Note: the PDK is modified. The flow below ran on ASAP7 with modified .lib files, in which the cells' delays, pin capacitances and power were randomly rescaled. The results are therefore not those of the original ASAP7. The other PDK files (.lef, .gds, wire RC) are unchanged.

<file path="src/rtl/reg6_pkg.sv">
// Shared definitions for the reg6_cnt loadable up/down register.
// Contents:
//   DEFAULT_WIDTH - default register width in bits
//   op_e          - one operation per clock edge: hold, load, increment, decrement
//   decode_op     - turns the raw set/inc/dec request levels into one op_e value
package reg6_pkg;

    localparam int DEFAULT_WIDTH = 6;

    typedef enum logic [1:0] {
        OP_HOLD = 2'd0,
        OP_LOAD = 2'd1,
        OP_INC  = 2'd2,
        OP_DEC  = 2'd3
    } op_e;

    // set wins over everything. inc and dec asserted together cancel to a hold.
    function automatic op_e decode_op(input logic set, input logic inc, input logic dec);
        op_e op;
        if (set)
            op = OP_LOAD;
        else if (inc && !dec)
            op = OP_INC;
        else if (dec && !inc)
            op = OP_DEC;
        else
            op = OP_HOLD;
        return op;
    endfunction

endpackage

</file>
<file path="src/rtl/reg6_cnt_if.sv">
// Request/status bundle for reg6_cnt.
//   set, D, inc, dec : requests from the controlling logic (master -> slave)
//   Q                : registered register value (slave -> master)
//   is_zero, is_max  : flags derived from Q only (slave -> master)
//   wrap             : registered one-cycle overflow/underflow pulse (slave -> master)
interface reg6_cnt_if
    import reg6_pkg::*;
#(
    parameter int WIDTH = DEFAULT_WIDTH
) ();

    logic             set;
    logic [WIDTH-1:0] D;
    logic             inc;
    logic             dec;
    logic [WIDTH-1:0] Q;
    logic             is_zero;
    logic             is_max;
    logic             wrap;

    modport master (
        output set, D, inc, dec,
        input  Q, is_zero, is_max, wrap
    );

    modport slave (
        input  set, D, inc, dec,
        output Q, is_zero, is_max, wrap
    );

endinterface

</file>
<file path="src/rtl/reg6_next.sv">
// Combinational next-value and wrap computation for reg6_cnt.
// Ports:
//   op        - decoded operation for this edge
//   q         - current register value
//   d         - parallel load data
//   q_next    - value the register takes on the next edge
//   wrap_next - 1 when this update overflows or underflows in wrap mode
module reg6_next
    import reg6_pkg::*;
#(
    parameter int WIDTH    = DEFAULT_WIDTH,
    parameter bit SATURATE = 1'b0
) (
    input  op_e              op,
    input  logic [WIDTH-1:0] q,
    input  logic [WIDTH-1:0] d,
    output logic [WIDTH-1:0] q_next,
    output logic             wrap_next
);

    localparam logic [WIDTH-1:0] MAX_VAL = {WIDTH{1'b1}};

    always_comb begin
        q_next    = q;
        wrap_next = 1'b0;
        case (op)
            OP_LOAD: q_next = d;
            OP_INC: begin
                if (q == MAX_VAL) begin
                    // Clamp mode leaves q at the maximum and reports no wrap.
                    if (!SATURATE) begin
                        q_next    = '0;
                        wrap_next = 1'b1;
                    end
                end else begin
                    q_next = q + WIDTH'(1);
                end
            end
            OP_DEC: begin
                if (q == '0) begin
                    if (!SATURATE) begin
                        q_next    = MAX_VAL;
                        wrap_next = 1'b1;
                    end
                end else begin
                    q_next = q - WIDTH'(1);
                end
            end
            default: begin
                q_next    = q;
                wrap_next = 1'b0;
            end
        endcase
    end

endmodule

</file>
<file path="src/rtl/reg6_cnt.sv">
// Loadable up/down register for small pointers in the memory subsystem.
// Each clock edge performs one of load, increment, decrement or hold.
// Priority is set, then inc, then dec. inc and dec together hold the value.
// Ports:
//   clk - rising-edge clock
//   rst - asynchronous active-high reset; Q = RESET_VAL and wrap = 0 while it is high
//   bus - slave side of reg6_cnt_if (set/D/inc/dec in, Q/is_zero/is_max/wrap out)
// Parameters:
//   WIDTH     - register width in bits
//   RESET_VAL - value Q takes during reset
//   SATURATE  - 0 wraps modulo 2^WIDTH; 1 clamps at 0 and at 2^WIDTH-1
module reg6_cnt
    import reg6_pkg::*;
#(
    parameter int               WIDTH     = DEFAULT_WIDTH,
    parameter logic [WIDTH-1:0] RESET_VAL = '0,
    parameter bit               SATURATE  = 1'b0
) (
    input  logic       clk,
    input  logic       rst,
    reg6_cnt_if.slave  bus
);

    logic [WIDTH-1:0] q_reg;
    logic [WIDTH-1:0] q_next;
    logic             wrap_reg;
    logic             wrap_next;
    op_e              op;

    assign op = decode_op(bus.set, bus.inc, bus.dec);

    reg6_next #(
        .WIDTH    (WIDTH),
        .SATURATE (SATURATE)
    ) u_next (
        .op        (op),
        .q         (q_reg),
        .d         (bus.D),
        .q_next    (q_next),
        .wrap_next (wrap_next)
    );

    // wrap_next is 0 for every operation except a wrapping inc or dec.
    // Because of that, wrap_reg clears on loads and holds without extra logic.
    always_ff @(posedge clk or posedge rst) begin
        if (rst) begin
            q_reg    <= RESET_VAL;
            wrap_reg <= 1'b0;
        end else begin
            q_reg    <= q_next;
            wrap_reg <= wrap_next;
        end
    end

    // The flags depend only on the register, so no input reaches an output
    // through a combinational path.
    assign bus.Q       = q_reg;
    assign bus.wrap    = wrap_reg;
    assign bus.is_zero = (q_reg == '0);
    assign bus.is_max  = &q_reg;

endmodule

</file>
<file path="src/flat_wrapper.sv">
// flat-port wrapper written by rule: the top's interface ports become plain ports
module reg6_cnt_flat import reg6_pkg::*;
#(
    parameter int               WIDTH     = DEFAULT_WIDTH,
    parameter logic [WIDTH-1:0] RESET_VAL = '0,
    parameter bit               SATURATE  = 1'b0
)
  (clk, rst, bus_set, bus_D, bus_inc, bus_dec, bus_Q, bus_is_zero, bus_is_max, bus_wrap);
  reg6_cnt_if #(.WIDTH(WIDTH)) bus_i ();
  input  logic clk;
  input  logic rst;
  input wire logic [$bits(bus_i.set)-1:0] bus_set;
  input wire logic [$bits(bus_i.D)-1:0] bus_D;
  input wire logic [$bits(bus_i.inc)-1:0] bus_inc;
  input wire logic [$bits(bus_i.dec)-1:0] bus_dec;
  output wire logic [$bits(bus_i.Q)-1:0] bus_Q;
  output wire logic [$bits(bus_i.is_zero)-1:0] bus_is_zero;
  output wire logic [$bits(bus_i.is_max)-1:0] bus_is_max;
  output wire logic [$bits(bus_i.wrap)-1:0] bus_wrap;
  assign bus_i.set = bus_set;
  assign bus_i.D = bus_D;
  assign bus_i.inc = bus_inc;
  assign bus_i.dec = bus_dec;
  assign bus_Q = bus_i.Q;
  assign bus_is_zero = bus_i.is_zero;
  assign bus_is_max = bus_i.is_max;
  assign bus_wrap = bus_i.wrap;
  reg6_cnt #(.WIDTH(WIDTH), .RESET_VAL(RESET_VAL), .SATURATE(SATURATE)) u_core (.clk(clk), .rst(rst), .bus(bus_i));
endmodule
</file>
<file path="config.mk">
export PLATFORM = asap7
export DESIGN_NAME = reg6_cnt_flat
export DESIGN_NICKNAME = d
export VERILOG_FILES = /design/src/rtl/reg6_pkg.sv /design/src/rtl/reg6_cnt_if.sv /design/src/rtl/reg6_next.sv /design/src/rtl/reg6_cnt.sv /design/src/flat_wrapper.sv
export SDC_FILE = /design/constraint.sdc
export NUM_CORES = 1
export LEC_CHECK = 0
export BC_NLDM_LIB_FILES = /design/modified/asap7sc7p5t_AO_RVT_FF_nldm_211120.lib /design/modified/asap7sc7p5t_INVBUF_RVT_FF_nldm_220122.lib /design/modified/asap7sc7p5t_OA_RVT_FF_nldm_211120.lib /design/modified/asap7sc7p5t_SIMPLE_RVT_FF_nldm_211120.lib /design/modified/asap7sc7p5t_SEQ_RVT_FF_nldm_220123.lib
export BUFFER_PORTS_ARGS = -buffer_cell BUFx2_ASAP7_75t_R
export CAP_MARGIN = 20
export CORE_MARGIN = 0.75
export CORE_UTILIZATION = 45
export CORNER = BC
export CTS_CLUSTER_SIZE = 16
export DETAILED_ROUTE_END_ITERATION = 12
export GPL_TIMING_DRIVEN = 0
export PLACE_DENSITY = 0.81
export SYNTH_ARGS = -nofsm -noshare
export SYNTH_HDL_FRONTEND = slang
export SYNTH_SLANG_ARGS = --single-unit
</file>
<file path="constraint.sdc">
# times in ps, capacitances in fF
create_clock -name clk -period 460 [get_ports clk]
set_input_delay 92 -clock clk [delete_from_list [all_inputs] [get_ports clk]]
set_output_delay 92 -clock clk [all_outputs]
set_load 2 [all_outputs]
</file>
<file path="asap7_excerpts/config.mk">
# Excerpt of asap7/config.mk
# The design's config.mk overrides what is set with ?=.
export DONT_USE_CELLS          = *x1p*_ASAP7* *xp*_ASAP7*
export DONT_USE_CELLS          += SDF* ICG*
export IO_PLACER_H             ?= M4
export IO_PLACER_V             ?= M5
export MIN_ROUTING_LAYER       ?= M2
export MIN_CLK_ROUTING_LAYER   ?= M4
export MAX_ROUTING_LAYER       ?= M7
</file>
<file path="asap7_excerpts/tech.lef">
# Excerpt of asap7/lef/asap7_tech_1x_201209.lef
LAYER M2
  TYPE ROUTING ;
  DIRECTION HORIZONTAL ;
  WIDTH 0.018 ;
  PITCH 0.045 0.036 ;
END M2
LAYER M3
  TYPE ROUTING ;
  DIRECTION VERTICAL ;
  PITCH 0.036 ;
  WIDTH 0.018 ;
END M3
LAYER M4
  TYPE ROUTING ;
  DIRECTION HORIZONTAL ;
  PITCH 0.048 ;
  WIDTH 0.024 ;
END M4
LAYER M5
  TYPE ROUTING ;
  DIRECTION VERTICAL ;
  PITCH 0.048 ;
  WIDTH 0.024 ;
END M5
LAYER M6
  TYPE ROUTING ;
  DIRECTION HORIZONTAL ;
  PITCH 0.064 ;
  WIDTH 0.032 ;
END M6
LAYER M7
  TYPE ROUTING ;
  DIRECTION VERTICAL ;
  PITCH 0.064 ;
  WIDTH 0.032 ;
  TYPE ROUTING ;
  DIRECTION VERTICAL ;
END M7
# Excerpt of asap7/lef/asap7sc7p5t_28_R_1x_220121a.lef
SITE asap7sc7p5t
  CLASS CORE ;
  SIZE 0.054 BY 0.270 ;
END asap7sc7p5t
</file>
<file path="asap7_excerpts/setRC.tcl">
# Excerpt of asap7/setRC.tcl
# Resistance in kohm and capacitance in fF, per um of wire. Final timing uses extracted values instead.
set_layer_rc -layer M2 -resistance 4.62311E-02 -capacitance 1.84542E-01
set_layer_rc -layer M3 -resistance 3.63251E-02 -capacitance 1.53955E-01
set_layer_rc -layer M4 -resistance 2.03083E-02 -capacitance 1.89434E-01
set_layer_rc -layer M5 -resistance 1.93005E-02 -capacitance 1.71593E-01
set_layer_rc -layer M6 -resistance 1.18619E-02 -capacitance 1.76146E-01
set_layer_rc -layer M7 -resistance 1.25311E-02 -capacitance 1.47030E-01
set_wire_rc -signal -resistance 3.23151E-02 -capacitance 1.73323E-01
set_wire_rc -clock -resistance 5.13971E-02 -capacitance 1.44549E-01
</file>
<file path="asap7_excerpts/modified/cells.lib">
/* modified .lib: these are not the original PDK's values */
/* An excerpt, not the whole library; the values are the modified ones that the flow read. It holds,
   for a selection of cell families, the type with the most total area after synthesis. It also
   covers part of the worst setup path after layout. Some of that path's arcs have their delay
   table, with only the index points near the path's slews and loads. Further tables are examples,
   with their first few index points only. Units and nominal conditions, the same in each file, are
   given once. Everything else is left out. */
/* /design/modified/asap7sc7p5t_AO_RVT_FF_nldm_211120.lib (modified) */
library (asap7sc7p5t_AO_RVT_FF_nldm_211120) {
  delay_model : table_lookup;
  capacitive_load_unit (1,ff);
  leakage_power_unit : "1pW";
  time_unit : "1ps";
  voltage_unit : "1V";
  input_threshold_pct_fall : 50;
  input_threshold_pct_rise : 50;
  nom_voltage : 0.77;
  output_threshold_pct_fall : 50;
  output_threshold_pct_rise : 50;
  slew_lower_threshold_pct_fall : 10;
  slew_lower_threshold_pct_rise : 10;
  slew_upper_threshold_pct_fall : 90;
  slew_upper_threshold_pct_rise : 90;
  lu_table_template (delay_template_7x7_x1) {
    variable_1 : input_net_transition;
    variable_2 : total_output_net_capacitance;
  }
  power_lut_template (power_template_7x7_x1) {
    variable_1 : input_transition_time;
    variable_2 : total_output_net_capacitance;
  }
  cell (AO21x1_ASAP7_75t_R) {
    area : 0.08748;
    leakage_power () {
      value : 61.5113;
    }
    pin (Y) {
      direction : output;
      function : "(A1 * A2) + (B)";
      timing () {
        related_pin : "A1";
        timing_sense : positive_unate;
        timing_type : combinational;
        cell_rise (delay_template_7x7_x1) {
          index_1 ("5, 10");
          index_2 ("0.72, 1.44, 2.88");
          values ( \
            "17.5969, 20.8431, 26.6576", \
            "18.8498, 22.1014, 27.9082" \
          );
        }
      }
      internal_power () {
        related_pin : "B";
        when : "(!A1 * !A2)";
        rise_power (power_template_7x7_x1) {
          index_1 ("5, 10");
          index_2 ("0.72, 1.44, 2.88");
          values ( \
            "0.0834572, 0.0873834, 0.0907883", \
            "0.0794499, 0.0826807, 0.0862049" \
          );
        }
      }
    }
    pin (A1) {
      direction : input;
      capacitance : 0.644808;
    }
    pin (A2) {
      direction : input;
      capacitance : 0.65954;
    }
    pin (B) {
      direction : input;
      capacitance : 0.659842;
    }
  }
}
/* /design/modified/asap7sc7p5t_INVBUF_RVT_FF_nldm_220122.lib (modified) */
library (asap7sc7p5t_INVBUF_RVT_FF_nldm_211120) {
  lu_table_template (delay_template_7x7_x1) {
    variable_1 : input_net_transition;
    variable_2 : total_output_net_capacitance;
  }
  power_lut_template (power_template_7x7_x1) {
    variable_1 : input_transition_time;
    variable_2 : total_output_net_capacitance;
  }
  cell (BUFx2_ASAP7_75t_R) {
    area : 0.0729;
    leakage_power () {
      value : 70.4527;
    }
    pin (Y) {
      direction : output;
      function : "A";
      timing () {
        related_pin : "A";
        timing_sense : positive_unate;
        timing_type : combinational;
        cell_rise (delay_template_7x7_x1) {
          index_1 ("20, 40");
          index_2 ("1.44, 2.88, 5.76");
          values ( \
            "14.1994, 16.1022, 19.4995", \
            "17.2787, 19.2427, 22.6513" \
          );
        }
      }
    }
    pin (A) {
      direction : input;
      capacitance : 0.669369;
    }
  }
  cell (INVx1_ASAP7_75t_R) {
    area : 0.04374;
    leakage_power () {
      value : 44.358;
    }
    pin (Y) {
      direction : output;
      function : "!A";
      timing () {
        related_pin : "A";
        timing_sense : negative_unate;
        timing_type : combinational;
        cell_rise (delay_template_7x7_x1) {
          index_1 ("5, 10");
          index_2 ("0.72, 1.44, 2.88");
          values ( \
            "4.27289, 5.8976, 9.07904", \
            "5.48885, 7.2811, 10.4482" \
          );
        }
      }
      internal_power () {
        related_pin : "A";
        rise_power (power_template_7x7_x1) {
          index_1 ("5, 10");
          index_2 ("0.72, 1.44, 2.88");
          values ( \
            "0.106158, 0.109332, 0.111938", \
            "0.102211, 0.104122, 0.106056" \
          );
        }
      }
    }
    pin (A) {
      direction : input;
      capacitance : 0.690553;
    }
  }
}
/* /design/modified/asap7sc7p5t_OA_RVT_FF_nldm_211120.lib (modified) */
library (asap7sc7p5t_OA_RVT_FF_nldm_211120) {
  lu_table_template (delay_template_7x7_x1) {
    variable_1 : input_net_transition;
    variable_2 : total_output_net_capacitance;
  }
  cell (OA21x2_ASAP7_75t_R) {
    area : 0.10206;
    leakage_power () {
      value : 94.7144;
    }
    pin (Y) {
      direction : output;
      function : "(A1 * B) + (A2 * B)";
      timing () {
        related_pin : "A1";
        timing_sense : positive_unate;
        timing_type : combinational;
        cell_rise (delay_template_7x7_x1) {
          index_1 ("5, 10");
          index_2 ("1.44, 2.88, 5.76");
          values ( \
            "17.9893, 20.9, 25.8856", \
            "19.6702, 22.5816, 27.5634" \
          );
        }
      }
    }
    pin (A1) {
      direction : input;
      capacitance : 0.847149;
    }
    pin (A2) {
      direction : input;
      capacitance : 0.888431;
    }
    pin (B) {
      direction : input;
      capacitance : 0.87176;
    }
  }
}
/* /design/modified/asap7sc7p5t_SIMPLE_RVT_FF_nldm_211120.lib (modified) */
library (asap7sc7p5t_SIMPLE_RVT_FF_nldm_250407) {
  lu_table_template (delay_template_7x7) {
    variable_1 : input_net_transition;
    variable_2 : total_output_net_capacitance;
  }
  cell (AND3x1_ASAP7_75t_R) {
    area : 0.08748;
    cell_leakage_power : 41.9135;
    leakage_power () {
      value : 41.9135;
    }
    pin (Y) {
      direction : output;
      function : "(A * B * C)";
      timing () {
        related_pin : "A";
        timing_sense : positive_unate;
        timing_type : combinational;
        cell_rise (delay_template_7x7) {
          index_1 ("5, 10");
          index_2 ("0.72, 1.44, 2.88");
          values ( \
            "17.1568, 19.9452, 24.7066", \
            "18.5246, 21.2975, 26.0515" \
          );
        }
      }
    }
    pin (A) {
      direction : input;
      capacitance : 0.718654;
    }
    pin (B) {
      direction : input;
      capacitance : 0.673692;
    }
    pin (C) {
      direction : input;
      capacitance : 0.709959;
    }
  }
  cell (NAND2x1_ASAP7_75t_R) {
    area : 0.08748;
    cell_leakage_power : 52.5764;
    leakage_power () {
      value : 52.5764;
    }
    pin (Y) {
      direction : output;
      function : "(!A) + (!B)";
      timing () {
        related_pin : "A";
        timing_sense : negative_unate;
        timing_type : combinational;
        cell_rise (delay_template_7x7) {
          index_1 ("5, 10");
          index_2 ("0.72, 1.44");
          values ( \
            "10.0814, 12.6844", \
            "12.2122, 14.8307" \
          );
        }
      }
    }
    pin (A) {
      direction : input;
      capacitance : 1.14372;
    }
    pin (B) {
      direction : input;
      capacitance : 1.14538;
    }
  }
  cell (NOR2x1_ASAP7_75t_R) {
    area : 0.08748;
    cell_leakage_power : 46.3316;
    leakage_power () {
      value : 46.3316;
    }
    pin (Y) {
      direction : output;
      function : "(!A * !B)";
      timing () {
        related_pin : "B";
        timing_sense : negative_unate;
        timing_type : combinational;
        cell_rise (delay_template_7x7) {
          index_1 ("20, 40");
          index_2 ("1.44, 2.88");
          values ( \
            "15.2352, 20.9516", \
            "19.3354, 26.7995" \
          );
        }
      }
    }
    pin (A) {
      direction : input;
      capacitance : 1.15481;
    }
    pin (B) {
      direction : input;
      capacitance : 1.17044;
    }
  }
  cell (OR3x1_ASAP7_75t_R) {
    area : 0.08748;
    cell_leakage_power : 68.4383;
    leakage_power () {
      value : 68.4383;
    }
    pin (Y) {
      direction : output;
      function : "(A) + (B) + (C)";
    }
    pin (A) {
      direction : input;
      capacitance : 0.647158;
    }
    pin (B) {
      direction : input;
      capacitance : 0.607055;
    }
    pin (C) {
      direction : input;
      capacitance : 0.639805;
    }
  }
  cell (OR5x1_ASAP7_75t_R) {
    area : 0.11664;
    pin (Y) {
      direction : output;
      function : "(A) + (B) + (C) + (D) + (E)";
      timing () {
        related_pin : "A";
        timing_sense : positive_unate;
        timing_type : combinational;
        cell_fall (delay_template_7x7) {
          index_1 ("40, 80");
          index_2 ("2.88, 5.76");
          values ( \
            "59.2467, 71.3113", \
            "69.8177, 82.095" \
          );
        }
      }
    }
    pin (A) {
      direction : input;
      capacitance : 0.561667;
    }
    pin (B) {
      direction : input;
      capacitance : 0.517253;
    }
    pin (C) {
      direction : input;
      capacitance : 0.515269;
    }
    pin (D) {
      direction : input;
      capacitance : 0.515671;
    }
    pin (E) {
      direction : input;
      capacitance : 0.556033;
    }
  }
  cell (TIEHIx1_ASAP7_75t_R) {
    area : 0.04374;
    cell_leakage_power : 0.89944;
    leakage_power () {
      value : 0.89944;
    }
    pin (H) {
      direction : output;
      function : "1";
    }
  }
  cell (XNOR2x2_ASAP7_75t_R) {
    area : 0.16038;
    cell_leakage_power : 108.055;
    leakage_power () {
      value : 108.055;
    }
    pin (Y) {
      direction : output;
      function : "(A * B) + (!A * !B)";
      timing () {
        related_pin : "A";
        timing_sense : non_unate;
        timing_type : combinational;
        cell_rise (delay_template_7x7) {
          index_1 ("5, 10");
          index_2 ("1.44, 2.88");
          values ( \
            "21.9794, 24.3829", \
            "23.2041, 25.6133" \
          );
        }
      }
    }
    pin (A) {
      direction : input;
      capacitance : 1.24458;
    }
    pin (B) {
      direction : input;
      capacitance : 1.16649;
    }
  }
}
/* /design/modified/asap7sc7p5t_SEQ_RVT_FF_nldm_220123.lib (modified) */
library (asap7sc7p5t_SEQ_RVT_FF_nldm_220123) {
  lu_table_template (delay_template_7x7) {
    variable_1 : input_net_transition;
    variable_2 : total_output_net_capacitance;
  }
  power_lut_template (passive_power_template_7x1) {
    variable_1 : input_transition_time;
  }
  cell (DFFASRHQNx1_ASAP7_75t_R) {
    area : 0.37908;
    leakage_power () {
      value : 162.07;
    }
    pin (QN) {
      direction : output;
      function : "IQN";
      timing () {
        related_pin : "CLK";
        timing_sense : non_unate;
        timing_type : rising_edge;
        cell_fall (delay_template_7x7) {
          index_1 ("5, 10");
          index_2 ("5.76, 11.52, 23.04");
          values ( \
            "73.8708, 94.2227, 130.553", \
            "75.8816, 96.2327, 132.531" \
          );
        }
      }
    }
    pin (CLK) {
      direction : input;
      capacitance : 0.467931;
      internal_power () {
        when : "(!D * !RESETN * !SETN * !QN)";
        rise_power (passive_power_template_7x1) {
          index_1 ("5, 10, 20");
          values ( \
            "0.28767, 0.283508, 0.279476" \
          );
        }
      }
    }
    pin (D) {
      direction : input;
      capacitance : 0.579789;
    }
    pin (RESETN) {
      direction : input;
      capacitance : 0.746705;
    }
    pin (SETN) {
      direction : input;
      capacitance : 1.08295;
    }
    ff (IQN,IQNN) {
      clear : "!SETN";
      clocked_on : "CLK";
      next_state : "!D";
      preset : "!RESETN";
    }
  }
}
</file>
(results with the modified .lib)
# Cells and area after synthesis, for the excerpt's cell types
# synth_cells_by_type
cell_type	count	area_um2
DFFASRHQNx1	7	2.654
AO21x1	8	0.700
INVx1	13	0.569
AND3x1	6	0.525
OR3x1	4	0.350
XNOR2x2	2	0.321
OA21x2	3	0.306
NAND2x1	3	0.262
NOR2x1	3	0.262
OR5x1	1	0.117
BUFx2	1	0.073
TIEHIx1	1	0.044
other types (13)	22	2.508
all cells	74	8.690

# Worst setup path after layout, arc by arc
# With extracted wires. A load is pins plus wire; the timer also models wire resistance, so a delay can differ from the table's value at that load.
# layout_launch
kind	register to output
launch_clk_at_ps	22.8
# layout_path_arcs
cell_type	pins	edge_in_out	input_wire_delay_ps	in_slew_ps	fanout	load_fF	cell_delay_ps	out_arrival_ps
DFFASRHQNx1	CLK->QN	rise->fall	0.0	9.0	8	7.17	80.1	102.9
OR5x1	A->Y	fall->fall	0.6	64.2	3	3.29	67.3	170.8
NOR2x1	B->Y	fall->rise	0.2	36.7	3	2.25	22.6	193.5
BUFx2	A->Y	rise->rise	0.2	30.0	1	2.19	16.7	210.4
# layout_capture
arrival_time_ps	210.6
required_time_ps	368.0
path_slack_ps	157.4

(results with the modified .lib)
==> metrics.yaml <==
setup_path:
  start_kind: "flip-flop"
  crit_type: "reg -> out"
  crit_buf_inv: 1
  slowest_stage: "DFFASRHQNx1"
  critical_path_peak_fanout: 8
  end_kind: "primary output"
  worstPathRequired_ps: 368
  cp_top_family: "simple AND/OR/NAND/NOR gates"
  max_stage_delay_ps: 80
  path_cells: "OR5x1 -> NOR2x1 -> BUFx2"
  arrival_ps: 211
logic_synthesis:
  yosys-top-cells-count: "13 x INVx1, 8 x AO21x1, 7 x DFFASRHQNx1, 6 x AND3x1"
  synth.top_cell.area_share_pct: 30.5
  async_flop_share_pct: 100
  yosysMostFrequentCell: "INVx1"
  synth.distinct_cells: 25
  yosysSeqAreaShare_pct: 30.5
  synth_area_per_cell_um2: 0.117
  synth_seq_cells: 7
  ys.flop_type: "DFFASRHQNx1"
  syn_area_um2: 8.69
  ys.warnings.count: 1
  syn_inst: 74
  yosys-top-cells-area: "DFFASRHQNx1 31%, AO21x1 8.1%, INVx1 6.5%, AND3x1 6.0%, AND2x2 4.0%"
  yosysTopAreaCell: "DFFASRHQNx1"
timing:
  worstMarginPinSlew_ps: 69.7
  fin_worst_skew_ps: 1.07
  period_share_pct: 65.8
  fmax_mhz: 3310
  rsz0062_at_grt: "no"
  hold_viol: 0
  slew_viol_final: 0
  slew_headroom_pct: 78.2
  setup-violations-final: 0
  setup-tns-final_ps: 0
  setup_ws_ps: 157
  fin_crit_ps: 303
global_routing:
  grt_usage_pct: 6.98
  grt_pass1_wl_um: 300
  grt_max_degree: 11
  grt_pass1_vias: 733
  grt.overflow.total: 0
detailed_routing:
  routed_wl_um: 180
  vias: 771
  routedWlPerCell_um: 1.34
  drt_iter0_drc: 33
  first_pass_iters: 2
  antenna_left: 0
  dr_wl_m4_um: 19
  dr_wl_m3_um: 89
  via_per_inst: 5.75
  wl_m2_um: 63
  post-route-drc-count: 0
place:
  hpwl_um: 147
  dpl_worst_slack_ps: 185
  place_congestion: 0.505
  portBuffers: 18
clock_tree:
  cts_buffers: 3
  clock_latency_ps: 23
  cts_setup_buffers: 0
  cts_resized: 0
  cts_root_buffer: "BUFx2"
  postCtsHoldBufs: 0
  clk_path_buf_depth: 2
  path_clk_slew_ps: 9
  cts.htree.levels: 1
  cts_tree: "built"
  cts_num_sinks: 7
pwr:
  irDropWorstVdd_mv: 1.47
  p_per_area_mw_per_mm2: 6880
  power_uw: 79.0
  leakage_uw: 0.00483
layout:
  area_delta_synth_final_pct: 32.2
  utilization_pct: 60.8
  largest_reg_flops: 6
  drive_gt1_share_pct: 39.2
  diodes: 0
  fillCellCount: 103
  finalNetCount: 114
die:
  die_w_um: 5.89
  row_count: 16
  dieArea_um2: 34.7
  coreArea_um2: 18.9
  die_h_um: 5.89
  start_util_pct: 46.0
  io_pins: 20
flow_run:
  maxCapViolCount: 0
status:
  outcome: "completed"
hold_path:
  hp-class: "in -> async"
through the flow:
stage / instance area, µm² / hold WS (ps) / instances
after global routing: 11.5 / 64.0 / 134
after floorplan: 8.95 / 84.1 / 80
final: 11.5 / 64.2 / 134
after CTS: 11.5 / 64.1 / 134
after detailed placement: 11.2 / 84.4 / 130
after global placement: 11.2 / 84.4 / 130
path summary, 6_finish.rpt:
check,startpoint,endpoint,cells after the start,slack (ps)
max in group asynchronous,rst,u_core.bus.Q[4]$_DFFE_PP0P_,2,384
max reg2reg,u_core.bus.Q[0]$_DFFE_PP0P_,u_core.bus.Q[5]$_DFFE_PP0P_,5,182
min reg2reg,u_core.bus.Q[3]$_DFFE_PP0P_,u_core.bus.Q[3]$_DFFE_PP0P_,2,85
min,rst,u_core.bus.wrap$_DFF_PP0_,2,64
min in group clk,u_core.bus.Q[3]$_DFFE_PP0P_,u_core.bus.Q[3]$_DFFE_PP0P_,2,85
max,u_core.bus.Q[0]$_DFFE_PP0P_,bus_is_max,3,157
power by group:
group | internal [µW] | switching (µW) | total, µW | leakage (µW)
Combinational | 15.8 | 19.2 | 35.0 | 0.00401
Sequential | 20.1 | 7.61 | 27.7 | 0.000676
Clock | 7.69 | 8.61 | 16.3 | 0.000141
Total | 43.6 | 35.4 | 79.0 | 0.00483
cell families (layout without fill, tap and decap cells):
| logic type | count (synthesis) | after routing | synth area share, % |
|---|---|---|---|
| flip-flops | 7 | 7 | 30.5 |
| other | 1 | 7 | 0.503 |
| buffers and inverters | 14 | 36 | 7.38 |
| XOR/XNOR | 3 | 3 | 5.54 |
| AO/OA/AOI/OAI | 21 | 21 | 26.5 |
| AND/OR/NAND/NOR | 28 | 28 | 29.5 |
layout by cell type, fill, tap and decap left out, types with 3 or more instances in the layout:
cell type and count:
INVx1 13, TIEHIx1 7, AND2x2 4, NAND2x1 3, NOR2x1 3, AO21x1 8
DFFASRHQNx1 7, AO32x1 3, OR3x1 4, AND3x1 6, OR2x2 3, BUFx2 23
OA21x2 3
routing by layer:
metal	global-route usage [%]	part of all wire, %
M6	0	0
M3	14.1	49
M2	14.4	35
M7	0	0
M5	2.44	3.9
M4	3.33	11
cell type report:
| class | count | area, µm² | area share [%] |
|---|---|---|---|
| flip-flops and latches | 7 | 2.65 | 23.1 |
| clock buffers | 4 | 0.292 | 2.54 |
| plain buffers | 1 | 0.0729 | 0.635 |
| well taps | 32 | 0.933 | 8.12 |
| inverters | 13 | 0.569 | 4.95 |
| repair buffers | 18 | 1.31 | 11.4 |
| tie cells | 7 | 0.306 | 2.66 |
| multi-input cells | 52 | 5.35 | 46.6 |
Note: power is estimated with default switching activity, not from simulation.
